### config.mk
export PLATFORM = asap7
export DESIGN_NAME = collision_detector
export DESIGN_NICKNAME = d
export VERILOG_FILES = /design/src/rtl/collision_detector.sv
export SDC_FILE = /design/constraint.sdc
export NUM_CORES = 1
export LEC_CHECK = 0
export ABC_AREA = 0
export BUFFER_PORTS_ARGS = -buffer_cell BUFx4_ASAP7_75t_R
export CORE_AREA = 1 1 6.4 8.7
export CORNER = BC
export DETAILED_ROUTE_END_ITERATION = 7
export DIE_AREA = 0 0 7.4 9.7
export PLACE_DENSITY = 0.85
export REMOVE_ABC_BUFFERS = 1
export SYNTH_ARGS = -nofsm -noshare
export SYNTH_HDL_FRONTEND = slang
export SYNTH_SLANG_ARGS = --single-unit
### constraint.sdc
# times in ps, capacitances in fF
create_clock -name clk -period 510 [get_ports clk]
set_clock_uncertainty 10 [all_clocks]
set_input_delay 153 -clock clk [delete_from_list [all_inputs] [get_ports clk]]
set_output_delay 153 -clock clk [all_outputs]
set_load 0.5 [all_outputs]
### src/rtl/collision_detector.sv
// 8x8 snake-board collision checker with registered result, hit counter.
// Define COLLIDE_STICKY_EN to build the sticky game_over flag.
module collision_detector #(
   parameter int CNT_W = 8
) (
   input  logic             clk,
   input  logic             rst_n,
   input  logic             clear,
   input  logic             check,
   input  logic [7:0]       row1,
   input  logic [7:0]       row2,
   input  logic [7:0]       row3,
   input  logic [7:0]       row4,
   input  logic [7:0]       row5,
   input  logic [7:0]       row6,
   input  logic [7:0]       row7,
   input  logic [7:0]       row8,
   input  logic [2:0]       coordinate_x,
   input  logic [2:0]       coordinate_y,
   output logic             collide,
   output logic             collide_valid,
   output logic [CNT_W-1:0] hit_count,
   output logic             game_over
);

   logic [7:0]       row_sel;
   logic             hit;
   logic             collide_d, collide_q;
   logic             valid_d, valid_q;
   logic [CNT_W-1:0] cnt_d, cnt_q;

   always_comb begin
      row_sel = row1;
      unique case (coordinate_y)
         3'd0: row_sel = row1;
         3'd1: row_sel = row2;
         3'd2: row_sel = row3;
         3'd3: row_sel = row4;
         3'd4: row_sel = row5;
         3'd5: row_sel = row6;
         3'd6: row_sel = row7;
         3'd7: row_sel = row8;
      endcase
   end

   // x=0 is the leftmost LED, which is the row MSB
   assign hit = row_sel[3'd7 - coordinate_x];

   always_comb begin
      collide_d = collide_q;
      valid_d   = 1'b0;
      cnt_d     = cnt_q;
      if (clear) begin
         collide_d = 1'b0;
         cnt_d     = '0;
      end else if (check) begin
         collide_d = hit;
         valid_d   = 1'b1;
         if (hit && (cnt_q != {CNT_W{1'b1}}))
            cnt_d = cnt_q + 1'b1;
      end
   end

   always_ff @(posedge clk or negedge rst_n) begin
      if (!rst_n) begin
         collide_q <= 1'b0;
         valid_q   <= 1'b0;
         cnt_q     <= '0;
      end else begin
         collide_q <= collide_d;
         valid_q   <= valid_d;
         cnt_q     <= cnt_d;
      end
   end

`ifdef COLLIDE_STICKY_EN
   logic go_d, go_q;

   always_comb begin
      go_d = go_q;
      if (clear)
         go_d = 1'b0;
      else if (check && hit)
         go_d = 1'b1;
   end

   always_ff @(posedge clk or negedge rst_n) begin
      if (!rst_n)
         go_q <= 1'b0;
      else
         go_q <= go_d;
   end

   assign game_over = go_q;
`else
   assign game_over = 1'b0;
`endif

   assign collide       = collide_q;
   assign collide_valid = valid_q;
   assign hit_count     = cnt_q;

endmodule

* Word-level counts from Yosys, hierarchy flattened
Index checks and enable logic that the tools add are counted.
** Cells by class
- $add $sub $neg :: 2
- Magnitude comparators :: 1
- Eq/ne operators :: 8
- Multiplexer cells :: 10
- Reductions and logical operators :: 5
** Operators with widths (number)
- 8-bit one-hot mux with 8 select lines :: 1
- 8-bit 2-to-1 mux :: 3
- 3-bit equality test (second input constant) :: 4
- 8-bit by 1-bit adder with 8-bit output (second input constant) :: 1
- 8-bit inequality test (second input constant) :: 1
- 3-bit by 2-bit equality test with 1-bit output (second input constant) :: 2
- 1-bit 2-to-1 mux :: 5
- 3-bit by 4-bit less-than comparator with 1-bit output (second input constant) :: 1
- 2-bit nonzero test :: 2
- 1-bit binary-select mux with 3-bit select :: 1
- 3-bit by 1-bit equality test with 1-bit output (second input constant) :: 1
- 3-bit logical NOT :: 1
- 3-bit subtractor (first input constant) :: 1
- 2-bit AND reduction :: 1
- 1-bit logical AND :: 1
** Storage, ports and cells
- Bits in registers :: 10
- Input port bits :: 74
- Output and inout port bits :: 11
- Logic and storage cells :: 29

* Depth between registers and ports, before layout
Gate-level depths: netlist of run 1.
- Word-level depth :: 8
- Mapped depth :: 11

* Worst setup path after synthesis of run 1
OpenSTA, ideal clock, no wires.
- Kind :: input-to-reg
- Start point :: input port coordinate_y[0]
- End point :: register cnt_q[6] (netlist: hit_count[6])
- Data arrival time :: 354.3 ps
- Required time :: 485.2 ps
- Slack :: 130.9 ps
- Cell stages on the path :: 11
- Path through :: BUFx6f INVx3 BUFx6f AND2x4 AO32x1 OR4x1 AO32x1 OA221x2 BUFx6f NAND3x2 AND3x2
** On the way
- Word-level cells in the longest chain between the ends :: 7
- Elaborated cells between the ends (all ways) :: 14
- Classes of those cells :: eq/ne: 7; mux: 3; reduce/logical: 4
** RTL lines
- start, declared :: RTL line 19 : input logic [2:0] coordinate_y,
- 3-bit equality test (tied with other cells) :: RTL line 34 : unique case (coordinate_y)
- 8-bit one-hot mux with 8 select lines * :: RTL line 34
- 1-bit binary-select mux with 3-bit select * :: RTL line 47 : assign hit = row_sel[3'd7 - coordinate_x];
- 1-bit 2-to-1 mux (implied by the code) * :: RTL line 47
- 1-bit logical AND * :: RTL line 59 : if (hit && (cnt_q != {CNT_W{1'b1}}))
- 2-bit nonzero test (no source line) *
- 2-bit AND reduction (no source line) *
- end signal, assigned :: RTL line 72 : cnt_q <= cnt_d;
- end, declared :: RTL line 30 : logic [CNT_W-1:0] cnt_d, cnt_q;
Every way passes the cells marked *; elsewhere a longest branch is shown, timed or not. The select of a mux whose other input is x is not followed.
A chain may end at the register's enable or synchronous reset.

* Worst setup path after layout of run 1
- Start point :: input port coordinate_y[1]
- End point :: register cnt_q[6] (netlist: hit_count[6])
The elaborated chain is that of the path after synthesis.

==> metrics.log, run 1 <==
[metrics] Remaining DRCs: 0
[metrics] reported max-cap violation count: 0
[metrics] startpoint type of the worst setup path: primary input
[metrics] actual transition at the worst max-transition pin: 67.93 ps
[metrics] status: finished clean
[metrics] Cell Count Post-Placement: between 300 and 400
[metrics] first-pass GRT wire length: 854 µm
[metrics] core area: 40.42 µm²
[metrics] clock-pin transition on the worst setup and hold timing paths: 14 ps
[metrics] total power per unit cell area: 3436 mW/mm²
[metrics] # IOs: 85
[metrics] number of rows in the core area: 28
[metrics] Synth Instances: 166
[metrics] Post-Syn Area per Cell: 0.1171 µm²
[metrics] register share of total power: 0.190
[metrics] Warnings, synthesis: 1
[metrics] number of sinks handled by clock tree synthesis: 10
[metrics] Longest Clk Path Bufs: 2
[metrics] sum of M3 wire segment lengths after detailed routing: 272 µm
[metrics] Crit Path Max Fanout: 13
[metrics] total CTS buffers: 3
[metrics] depth of the CTS H-tree: 1
[metrics] Die Height: 9.700 µm
[metrics] Tmin final: 390.2 ps
[metrics] top library cells by usage in the layout, fill and taps aside: 83 x BUFx4_ASAP7_75t_R, 23 x AO21x1_ASAP7_75t_R, 20 x AND2x2_ASAP7_75t_R, 19 x INVx1_ASAP7_75t_R
[metrics] antenna diode count: 0
[metrics] routed wire length on M4: 72 µm
[metrics] count of final max-slew check failures: 0
[metrics] Peak supply drop: 1598 µV
[metrics] source-to-sink clock delay at the later pin of the worst-skew pair: 29 ps
[metrics] number of instances resized during post-cts repair: 0
[metrics] DP HPWL: 481.4 µm
[metrics] Detailed Routing Iterations Pass 1: 3
[metrics] total wire length: 537 µm
[metrics] switching share of power: 0.3107
[metrics] Wirelength per Cell: 1.744 µm
[metrics] number of global-route vias before repair: about 2.0k
[metrics] setup repair after global routing missed its margin: false
[metrics] TritonCTS clock tree: done
[metrics] cell area after synthesis: about 19 µm²
[metrics] post-synthesis async set-or-reset flop share: 1.000
[metrics] most frequent standard cell in the layout excluding fill and tap cells: BUFx4_ASAP7_75t_R
[metrics] internal power consumption: 0.00006880 W
[metrics] 1st-iter DRT viols: 17
[metrics] P_sw: 0.00003102 W
[metrics] sum of overflow across all layers after global routing: 0
[metrics] count of unique library cells instantiated by Yosys: 35
[metrics] GPL Wtd Cong: 0.5404
[metrics] number of buffers inserted by post-CTS setup repair: 0
[metrics] most common cell type on the critical path: AO32x1_ASAP7_75t_R
[metrics] drt via density: 6.097
[metrics] Filler Cells Inserted: ~250
[metrics] Final Hold Viols: 0
[metrics] part of the power in combinational logic: 0.542
[metrics] area of the die: 71.78 µm²
[metrics] Die Wd: approximately 7.4 µm
[metrics] ys flop type: DFFASRHQNx1_ASAP7_75t_R
[metrics] total design power: ~0.0001 W
[metrics] final standard cell area without fillers: 29.06 µm²
[metrics] Register Area: 3.791 µm²
[metrics] Worst path top cell family by delay: simple AND/OR/NAND/NOR gates
[metrics] number of standard cells in the final layout excluding fillers: 308
[metrics] ratio of cells with drive above 1 in the final layout: 0.5278
[metrics] leakage component of the power: 17.01 nW
[metrics] Critical Path End Type: flop
[metrics] number of port buffers: just over 80
[metrics] area of the multi-input gates: 13.31 µm²
[metrics] clock root cell: BUFx2_ASAP7_75t_R
[metrics] critical path data required time: about 520 ps
[metrics] type of the tightest min-delay check: reg -> reg
[metrics] slowest stage delay, CP: 43 ps
[metrics] post-placement cell area: between 20 and 30 µm²
[metrics] overall via count from detail_route: approximately 1.9k
[metrics] period utilisation layout: 0.7651
[metrics] crit path cell chain: BUFx4 -> INVx1 -> AND2x2 -> AO32x1 -> OR4x1 -> AO32x1 -> OA221x2 -> NAND3x2 -> AND3x2
[metrics] Yosys reg bits: 10
[metrics] maximum number of pins on one net before global-route repair: 23
[metrics] worst endpoint data arrival time: 396 ps
[metrics] count of endpoints failing setup in the final report: 0
[metrics] relative max-transition margin: 0.7877
[metrics] highest-delay cell along the critical path: OA221x2_ASAP7_75t_R
[metrics] sequential share of the synthesized area: 0.1950
[metrics] post-layout net count: roughly 330
[metrics] CTS Hold Bufs: 0
[metrics] clock network fraction of total power: 0.268
[metrics] top achievable clock speed: 2563 MHz
[metrics] starting density of the core: 0.4809
[metrics] critical path start-end classification: in -> reg
[metrics] All-Layer GR Usage: 0.09302
[metrics] Final TNS setup: 0 ps
[metrics] M2 routed wirelength after detailed routing: 147 µm
[metrics] Critical path buffers and inverters: 2
[metrics] remaining number of nets flagged by the antenna check after routing: 0
[metrics] Area Growth Syn to Fin: 49.51%
[metrics] top sig layer: M5
path summary, 6_finish.rpt:
| path | to | startpoint | depth (start not counted) | slack [ps] |
|---|---|---|---|---|
| max | hit_count[6] | coordinate_y[1] | 9 | 120 |
| min | hit_count[7] | hit_count[7] | 1 | 35 |
| max reg2reg | hit_count[6] | hit_count[0] | 6 | 270 |
| min reg2reg | hit_count[7] | hit_count[7] | 1 | 35 |
| max in group asynchronous | collide | rst_n | 1 | 366 |
| min in group asynchronous | hit_count[3] | rst_n | 1 | 112 |
cells by family after synthesis:
| family | synth area share |
|---|---|
| AOI/OAI and AO/OA | 0.3841 |
| and+or+nand+nor | 0.3008 |
| buffers and inverters | 0.1155 |
| DFF | 0.1950 |
| other | 0.004501 |
worst reg2reg max path, delay by kind of cell (launching register included):
| family | cells | stage delay [ps] |
|---|---|---|
| simple gates | 4 | 111 |
| compound gates | 2 | 62 |
| flops | 1 | 46 |
sequential cells by signal (all words and copies together), names as in the netlist:
| register | count |
|---|---|
| hit_count | 8 |
| collide | 1 |
| collide_valid | 1 |
stage by stage:
stage	hold slack [ps]	utilization	setup slack (ps)
5_1_grt	35.99	0.7190	115.0
2_1_floorplan	31.76	-	136.2
6_report	34.63	0.7190	119.8
4_1_cts	34.78	0.7190	122.6
3_3_place_gp	34.71	0.7092	94.52
3_5_place_dp	34.72	0.7092	92.51
metal layers:
| layer | global-route usage | vias up |
|---|---|---|
| M1 | - | 760 |
| M2 | 0.1523 | 939 |
| M3 | 0.1916 | 136 |
| M4 | 0.05839 | 43 |
| M5 | 0.05051 | 0 |
| M6 | 0 | 0 |
| M7 | 0 | - |
power groups by stage:
stage | clock network, W | registers, W | logic [W]
after global placement | 0 | 0.0000194 | 0.0000538
after detailed placement | 0 | 0.0000195 | 0.0000540
after CTS | 0.0000269 | 0.0000190 | 0.0000541
after floorplan | 0 | 0.0000194 | 0.0000266
after global routing | 0.0000275 | 0.0000191 | 0.0000561
final | 0.0000268 | 0.0000190 | 0.0000541
cells in the mapped netlist (2+ instances only):
library cell,n,share of area
AO21x1_ASAP7_75t_R,23,0.10
AND2x2_ASAP7_75t_R,20,0.090
INVx1_ASAP7_75t_R,19,0.043
AND3x1_ASAP7_75t_R,11,0.050
AO22x1_ASAP7_75t_R,11,0.074
DFFASRHQNx1_ASAP7_75t_R,10,0.20
AO221x1_ASAP7_75t_R,6,0.045
BUFx6f_ASAP7_75t_R,6,0.045
NOR2x1_ASAP7_75t_R,6,0.027
OA21x2_ASAP7_75t_R,6,0.032
OR3x1_ASAP7_75t_R,5,0.023
AND2x4_ASAP7_75t_R,4,0.030
AO32x1_ASAP7_75t_R,4,0.024
AOI21x1_ASAP7_75t_R,4,0.024
NAND2x1_ASAP7_75t_R,4,0.018
AND4x1_ASAP7_75t_R,2,0.011
AND4x2_ASAP7_75t_R,2,0.012
AO31x2_ASAP7_75t_R,2,0.024
BUFx4f_ASAP7_75t_R,2,0.012
INVx3_ASAP7_75t_R,2,0.0075
OA211x2_ASAP7_75t_R,2,0.012
OA221x2_ASAP7_75t_R,2,0.024
layout make-up:
class                   instances  share of cell area
inverters                      21             0.03362
tie cells                      11             0.01656
clock buffers                   4             0.01355
repair buffers                 83              0.2915
flip-flops and latches         10              0.1305
multi-input cells             123              0.4581
well taps                      56             0.05620
No activity file was read; power rests on OpenSTA's default activity.
==> inputs of run 2 (changes only) <==
--- a/config.mk
+++ b/config.mk
@@ -7,11 +7,11 @@
 export LEC_CHECK = 0
 export ABC_AREA = 0
 export BUFFER_PORTS_ARGS = -buffer_cell BUFx4_ASAP7_75t_R
-export CORE_AREA = 1 1 6.4 8.7
+export CORE_AREA = 1 1 6.6 9
 export CORNER = BC
 export DETAILED_ROUTE_END_ITERATION = 7
-export DIE_AREA = 0 0 7.4 9.7
-export PLACE_DENSITY = 0.85
+export DIE_AREA = 0 0 7.6 10
+export PLACE_DENSITY = 0.8
 export REMOVE_ABC_BUFFERS = 1
 export SYNTH_ARGS = -nofsm -noshare
 export SYNTH_HDL_FRONTEND = slang
==> constraint.sdc (replaced) <==
# times in ps, capacitances in fF
create_clock -name clk -period 381 [get_ports clk]
set_clock_uncertainty 10 [all_clocks]
set_input_delay 114.3 -clock clk [delete_from_list [all_inputs] [get_ports clk]]
set_output_delay 114.3 -clock clk [all_outputs]
set_load 0.5 [all_outputs]
==> run 2 against run 1 <==
Hold slack improved by 1.6 ps. Critical path depth unchanged. Sequential cell count unchanged. Critical endpoint unchanged. Highest routed layer unchanged. Final cell count increased by 1.3%. Power increased by 35%. Core utilization decreased by 4.6 points.
==> metrics.log, run 2 (same netlist as run 1, synthesis figures left out) <==
[metrics] depth of the CTS H-tree: 1 (unchanged)
[metrics] reported max-cap violation count: 0 (unchanged)
[metrics] type of the tightest min-delay check: reg -> reg
[metrics] crit path cell chain: BUFx4 -> INVx3 -> AO21x1 -> AO32x1 -> OR4x1 -> AO32x1 -> OA221x2 -> NAND3x2 -> AND3x2
[metrics] capture instance of the worst register-to-register path: hit_count[5]
[metrics] Largest register FFs: 8 (unchanged)
[metrics] highest-delay cell along the critical path: OA221x2_ASAP7_75t_R
[metrics] slowest stage delay, CP: 41 ps (-2 ps)
[metrics] top achievable clock speed: 2852 MHz
[metrics] Die Wd: 7.600 µm (+2.7%)
[metrics] CTS Hold Bufs: 0 (unchanged)
[metrics] Final TNS setup: 0 ps (unchanged)
[metrics] TritonCTS clock tree: done
[metrics] first-pass GRT wire length: 862 µm (+0.94%)
[metrics] post-layout net count: 329 (+0.61%)
[metrics] setup repair after global routing missed its margin: false
[metrics] number of sinks handled by clock tree synthesis: 10 (unchanged)
[metrics] clock-pin transition on the worst setup and hold timing paths: 13 ps (about the same)
[metrics] Detailed Routing Iterations Pass 1: 4 (+1)
[metrics] starting density of the core: 0.4463 (-0.03461)
[metrics] most frequent standard cell in the layout excluding fill and tap cells: BUFx4_ASAP7_75t_R
[metrics] source-to-sink clock delay at the later pin of the worst-skew pair: 29 ps (about the same)
[metrics] drt via density: 6.144 (+0.77%)
[metrics] core area: 43.55 µm² (+7.8%)
[metrics] number of global-route vias before repair: 2,047 (+3.6%)
[metrics] worst reg-to-reg setup slack: 134 ps (-136 ps)
[metrics] maximum number of pins on one net before global-route repair: 23 (unchanged)
[metrics] Worst Slack Setup Final: 30.39 ps (-89.43 ps)
[metrics] 1st-iter DRT viols: 30 (+13)
[metrics] sum of overflow across all layers after global routing: 0 (unchanged)
[metrics] number of instances resized during post-cts repair: 0 (unchanged)
[metrics] total power per unit cell area: 4595 mW/mm² (+34%)
[metrics] All-Layer GR Usage: 0.08595 (-0.007072)
[metrics] antenna diode count: 0 (unchanged)
[metrics] total wire length: 530 µm (-1.3%)
[metrics] post-route core utilization: 0.6726 (-0.04639)
[metrics] total CTS buffers: 3 (unchanged)
[metrics] most common cell type on the critical path: AO32x1_ASAP7_75t_R
[metrics] critical path start-end classification: in -> reg
[metrics] number of standard cells in the final layout excluding fillers: 312 (+1.3%)
[metrics] number of buffers inserted by post-CTS setup repair: 0 (unchanged)
[metrics] count of endpoints failing setup in the final report: 0 (unchanged)
[metrics] worst endpoint data arrival time: 356 ps (-39 ps)
[metrics] top library cells by usage in the layout, fill and taps aside: 83 x BUFx4_ASAP7_75t_R, 23 x AO21x1_ASAP7_75t_R, 20 x AND2x2_ASAP7_75t_R, 19 x INVx1_ASAP7_75t_R
[metrics] DP HPWL: 465 µm (-3.4%)
[metrics] status: finished clean
[metrics] Tmin final: around 350 ps
[metrics] Wirelength per Cell: 1.699 µm (-2.6%)
[metrics] area of the die: 76.00 µm² (+5.9%)
[metrics] startpoint type of the worst setup path: primary input
[metrics] period utilisation layout: 0.9202
[metrics] Worst R2R Path Depth: 7 (+1)
[metrics] Area Growth Syn to Fin: 50.71%
[metrics] worst r2r src: hit_count[0]
[metrics] Die Height: 10 µm (+3.1%)
[metrics] actual transition at the worst max-transition pin: 69.47 ps (+1.544 ps)
[metrics] ratio of cells with drive above 1 in the final layout: 0.5315 (+0.003718)
[metrics] critical path data required time: 387 ps (-129 ps)
[metrics] GPL Wtd Cong: 0.5277 (-2.4%)
[metrics] remaining number of nets flagged by the antenna check after routing: 0 (unchanged)
[metrics] Longest Clk Path Bufs: 2 (unchanged)
[metrics] Cell Count Post-Placement: 308 (+1.3%)
[metrics] relative max-transition margin: 0.7829 (-0.004825)
[metrics] overall via count from detail_route: 1,917 (+2.1%)
[metrics] clock root cell: BUFx2_ASAP7_75t_R
[metrics] Critical Path End Type: flop
[metrics] Crit Path Max Fanout: 22 (+9)
[metrics] Remaining DRCs: 0 (unchanged)
[metrics] leakage component of the power: 17.14 nW (+0.79%)
[metrics] Worst Hold Launch: collide
[metrics] # IOs: 85 (unchanged)
[metrics] count of final max-slew check failures: 0 (unchanged)
[metrics] number of rows in the core area: 29 (+3.6%)
[metrics] minimum setup slack after placement: 6.772 ps (-85.74 ps)
[metrics] Peak supply drop: 3813 µV (+140%)
[metrics] total design power: 0.0001346 W (+35%)
[metrics] Final Hold Viols: 0 (unchanged)
[metrics] number of port buffers: 83 (unchanged)
[metrics] worst hold path cell count: 2 (+1)
[metrics] endpoint of the worst hold-timing path: collide
## run 2: changes by cell type in the layout (fill, tap and decap cells not counted)
cell	previous run	this run
BUFx3_ASAP7_75t_R	0	2
## run 2: where the power goes
part	internal, W	switching [W]	leakage [nW]
clock network	0.0000222	0.0000135	0.283
registers	0.0000247	0.000000707	1.02
logic	0.0000459	0.0000275	15.8
## run 2: critical path: cells and delay by family
family                 cells  cell delay, ps
AO/OA/AOI/OAI              4             110
buffers and inverters      2              51
AND/OR/NAND/NOR            3              70
## run 2: layout make-up
type	count	area (µm²)
flip-flops and latches	10	3.791
well taps	58	1.691
multi-input cells	123	13.31
repair buffers	85	8.646
tie cells	11	0.4811
fillers	251	14.26
inverters	21	0.9769
clock buffers	4	0.3937
## run 2: how the worst max path moves through the flow
stage          depth (start not counted)       startpoint           end
5_1_grt                                9  coordinate_y[2]  hit_count[6]
3_5_place_dp                           9  coordinate_y[2]  hit_count[6]
6_report                               9  coordinate_y[2]  hit_count[6]
4_1_cts                                9  coordinate_y[2]  hit_count[6]
3_3_place_gp                           9  coordinate_y[2]  hit_count[6]
2_1_floorplan                          8  coordinate_y[1]  hit_count[6]
## run 2: layer usage
metal	vias up	global-route usage	routed length, µm
M7	-	0	0
M6	0	0	0
M5	0	0.03062	32
M4	33	0.05643	75
M3	156	0.1851	265
M2	964	0.1457	156
M1	764	-	-
## run 2: per-stage QoR
| stage | area [µm²] | hold WS (ps) |
|---|---|---|
| 2_1_floorplan | 18.56 | 31.76 |
| 3_3_place_gp | 28.90 | 36.01 |
| 3_5_place_dp | 28.90 | 35.80 |
| 4_1_cts | 29.29 | 36.22 |
| 5_1_grt | 29.29 | 38.11 |
| 6_report | 29.29 | 36.25 |
==> inputs of run 3 (changes only) <==
==> constraint.sdc (replaced) <==
# times in ps, capacitances in fF
create_clock -name clk -period 381 [get_ports clk]
set_clock_uncertainty 10 [all_clocks]
set_input_delay 0 -clock clk [delete_from_list [all_inputs] [get_ports clk]]
set_output_delay 0 -clock clk [all_outputs]
set_load 0.5 [all_outputs]
==> run 3 against run 2 <==
Sequential share of layout area is 0.27 points lower. Count of clock-buffer cells in the layout is the same. Critical endpoint unchanged. Sequential power is essentially flat. Largest cell class unchanged. Non-clock buffer count is 9 higher. Critical path type is now reg -> reg. Highest routed layer unchanged.
==> metrics.log, run 3 (same netlist as run 1, synthesis figures left out) <==
[metrics] DP HPWL: 466.2 µm (+0.26%)
[metrics] crit path cell chain: NOR2x1 -> AND3x1 -> AOI21x1 -> OA221x2 -> NAND3x2 -> AND3x2
[metrics] remaining number of nets flagged by the antenna check after routing: 0 (unchanged)
[metrics] sum of M3 wire segment lengths after detailed routing: 275 µm (+3.8%)
[metrics] depth of the CTS H-tree: 1 (unchanged)
[metrics] Die Wd: 7.600 µm (unchanged)
[metrics] number of global-route vias before repair: 2,069 (+1.1%)
[metrics] number of port buffers: 83 (unchanged)
[metrics] Final Hold Viols: 0 (unchanged)
[metrics] Area Growth Syn to Fin: 53.94%
[metrics] count of endpoints failing setup in the final report: 0 (unchanged)
[metrics] period utilisation layout: 0.6355 (-0.2847)
[metrics] Wirelength per Cell: 1.682 µm (-0.97%)
[metrics] worst endpoint data arrival time: 249 ps (-107 ps)
[metrics] Worst Hold Launch: clear
[metrics] worst r2r src: hit_count[1]
[metrics] starting density of the core: 0.4463 (unchanged)
[metrics] slowest stage delay, CP: 46 ps (+6 ps)
[metrics] total power per unit cell area: 4547 mW/mm² (-1.0%)
[metrics] reported max-cap violation count: 0 (unchanged)
[metrics] drt via density: 6.050 (-1.5%)
[metrics] area of the die: 76.00 µm² (unchanged)
[metrics] Remaining DRCs: 0 (unchanged)
[metrics] worst hold path cell count: 4 (+2)
[metrics] number of rows in the core area: 29 (unchanged)
[metrics] post-layout net count: 338 (+2.7%)
[metrics] M2 routed wirelength after detailed routing: 155 µm (-0.64%)
[metrics] highest-delay cell along the critical path: AND3x1_ASAP7_75t_R
[metrics] startpoint type of the worst setup path: flop
[metrics] relative max-transition margin: 0.7872 (+0.004353)
[metrics] source-to-sink clock delay at the later pin of the worst-skew pair: 29 ps (about the same)
[metrics] most frequent standard cell in the layout excluding fill and tap cells: BUFx4_ASAP7_75t_R
[metrics] Longest Clk Path Bufs: 2 (unchanged)
[metrics] Detailed Routing Iterations Pass 1: 3 (-1)
[metrics] critical path data required time: 388 ps (about the same)
[metrics] antenna diode count: 0 (unchanged)
[metrics] number of sinks handled by clock tree synthesis: 10 (unchanged)
[metrics] Filler Cells Inserted: 262 (+4.4%)
[metrics] # IOs: 85 (unchanged)
[metrics] routed wire length on M4: 72 µm (-4.0%)
[metrics] worst reg-to-reg setup slack: 139 ps (+5 ps)
[metrics] capture instance of the worst register-to-register path: hit_count[6]
[metrics] clock root cell: BUFx2_ASAP7_75t_R
[metrics] GPL Wtd Cong: 0.5231 (-0.87%)
[metrics] Crit Path Max Fanout: 13 (-41%)
[metrics] leakage component of the power: 17.51 nW (+2.2%)
[metrics] All-Layer GR Usage: 0.08915 (+0.003199)
[metrics] top library cells by usage in the layout, fill and taps aside: 83 x BUFx4_ASAP7_75t_R, 23 x AO21x1_ASAP7_75t_R, 20 x AND2x2_ASAP7_75t_R, 19 x INVx1_ASAP7_75t_R, 14 x BUFx2_ASAP7_75t_R
[metrics] count of final max-slew check failures: 0 (unchanged)
[metrics] Final TNS setup: 0 ps (unchanged)
[metrics] actual transition at the worst max-transition pin: 68.08 ps (-1.393 ps)
[metrics] Peak supply drop: 3622 µV (-5.0%)
[metrics] CTS Hold Bufs: 11 (+11)
[metrics] Worst R2R Path Depth: 6 (-1)
[metrics] Largest register FFs: 8 (unchanged)
[metrics] Die Height: 10 µm (unchanged)
[metrics] setup repair after global routing missed its margin: false
[metrics] type of the tightest min-delay check: in -> reg
[metrics] ratio of cells with drive above 1 in the final layout: 0.5475 (+0.01603)
[metrics] 1st-iter DRT viols: 31 (+3.3%)
[metrics] core area: 43.55 µm² (unchanged)
[metrics] maximum number of pins on one net before global-route repair: 23 (unchanged)
[metrics] sum of overflow across all layers after global routing: 0 (unchanged)
[metrics] total design power: 0.0001360 W (+1.1%)
[metrics] total wire length: 540 µm (+1.9%)
[metrics] number of buffers inserted by post-CTS setup repair: 0 (unchanged)
[metrics] critical path start-end classification: reg -> reg
[metrics] overall via count from detail_route: 1,942 (+1.3%)
[metrics] endpoint of the worst hold-timing path: hit_count[3]
[metrics] top achievable clock speed: 4130 MHz (+45%)
[metrics] Tmin final: 242.1 ps (-108.5 ps)
[metrics] Critical Path End Type: flop
[metrics] TritonCTS clock tree: done
[metrics] first-pass GRT wire length: 891 µm (+3.4%)
[metrics] status: finished clean
[metrics] clock-pin transition on the worst setup and hold timing paths: 15 ps (about the same)
[metrics] total CTS buffers: 3 (unchanged)
[metrics] number of instances resized during post-cts repair: 0 (unchanged)
## run 3: cell count changes in the layout (fill, tap and decap cells not counted), sizes merged
cell	previous run	this run
BUF	89	98
## run 3: layout make-up
type / count / area [µm²] / share of cell area
Sequential cell: 10 / 3.791 / 0.1267
Tie cell: 11 / 0.4811 / 0.01608
Multi-Input combinational cell: 123 / 13.31 / 0.4449
Inverter: 21 / 0.9769 / 0.03265
Clock buffer: 4 / 0.3937 / 0.01316
Tap cell: 58 / 1.691 / 0.05653
Timing Repair Buffer: 94 / 9.273 / 0.3099
## run 3: per-layer routing
layer  vias up  global-route usage  part of all wire
M1         782                   -                 -
M2         989              0.1452              0.29
M3         134              0.1957              0.51
M4          37             0.05643              0.13
M5           0             0.03554             0.067
M6           0                   0                 0
M7           -                   0                 0
## run 3: worst max-delay path, delay by kind of cell (launching register included)
family          cells  cell delay, ps
simple gates        4             110
compound gates      2              60
flops               1              46
## run 3: report_power, final
group          internal (W)  switching (W)
clock             0.0000222      0.0000136
combinational     0.0000469      0.0000279
sequential        0.0000247    0.000000736
## run 3: worst max path at each step
stage | cells after the start | from | endpoint
finish | 6 | hit_count[1] | hit_count[6]
global route | 6 | hit_count[1] | hit_count[6]
CTS | 6 | hit_count[1] | hit_count[6]
detailed placement | 9 | coordinate_y[1] | hit_count[6]
global placement | 9 | coordinate_y[1] | hit_count[6]
floorplan | 6 | hit_count[1] | hit_count[6]
## run 3: metrics by stage
stage	area [µm²]	cells	hold WS, ps	worst slack, ps	util
after detailed placement	28.72	306	-1.942	117.7	0.6595
after global placement	28.72	306	-2.219	118.5	0.6595
final	29.92	321	4.115	138.9	0.6870
after floorplan	18.56	165	-26.90	155.3	-
after global routing	29.92	321	3.734	131.7	0.6870
after CTS	29.92	321	3.249	140.8	0.6870
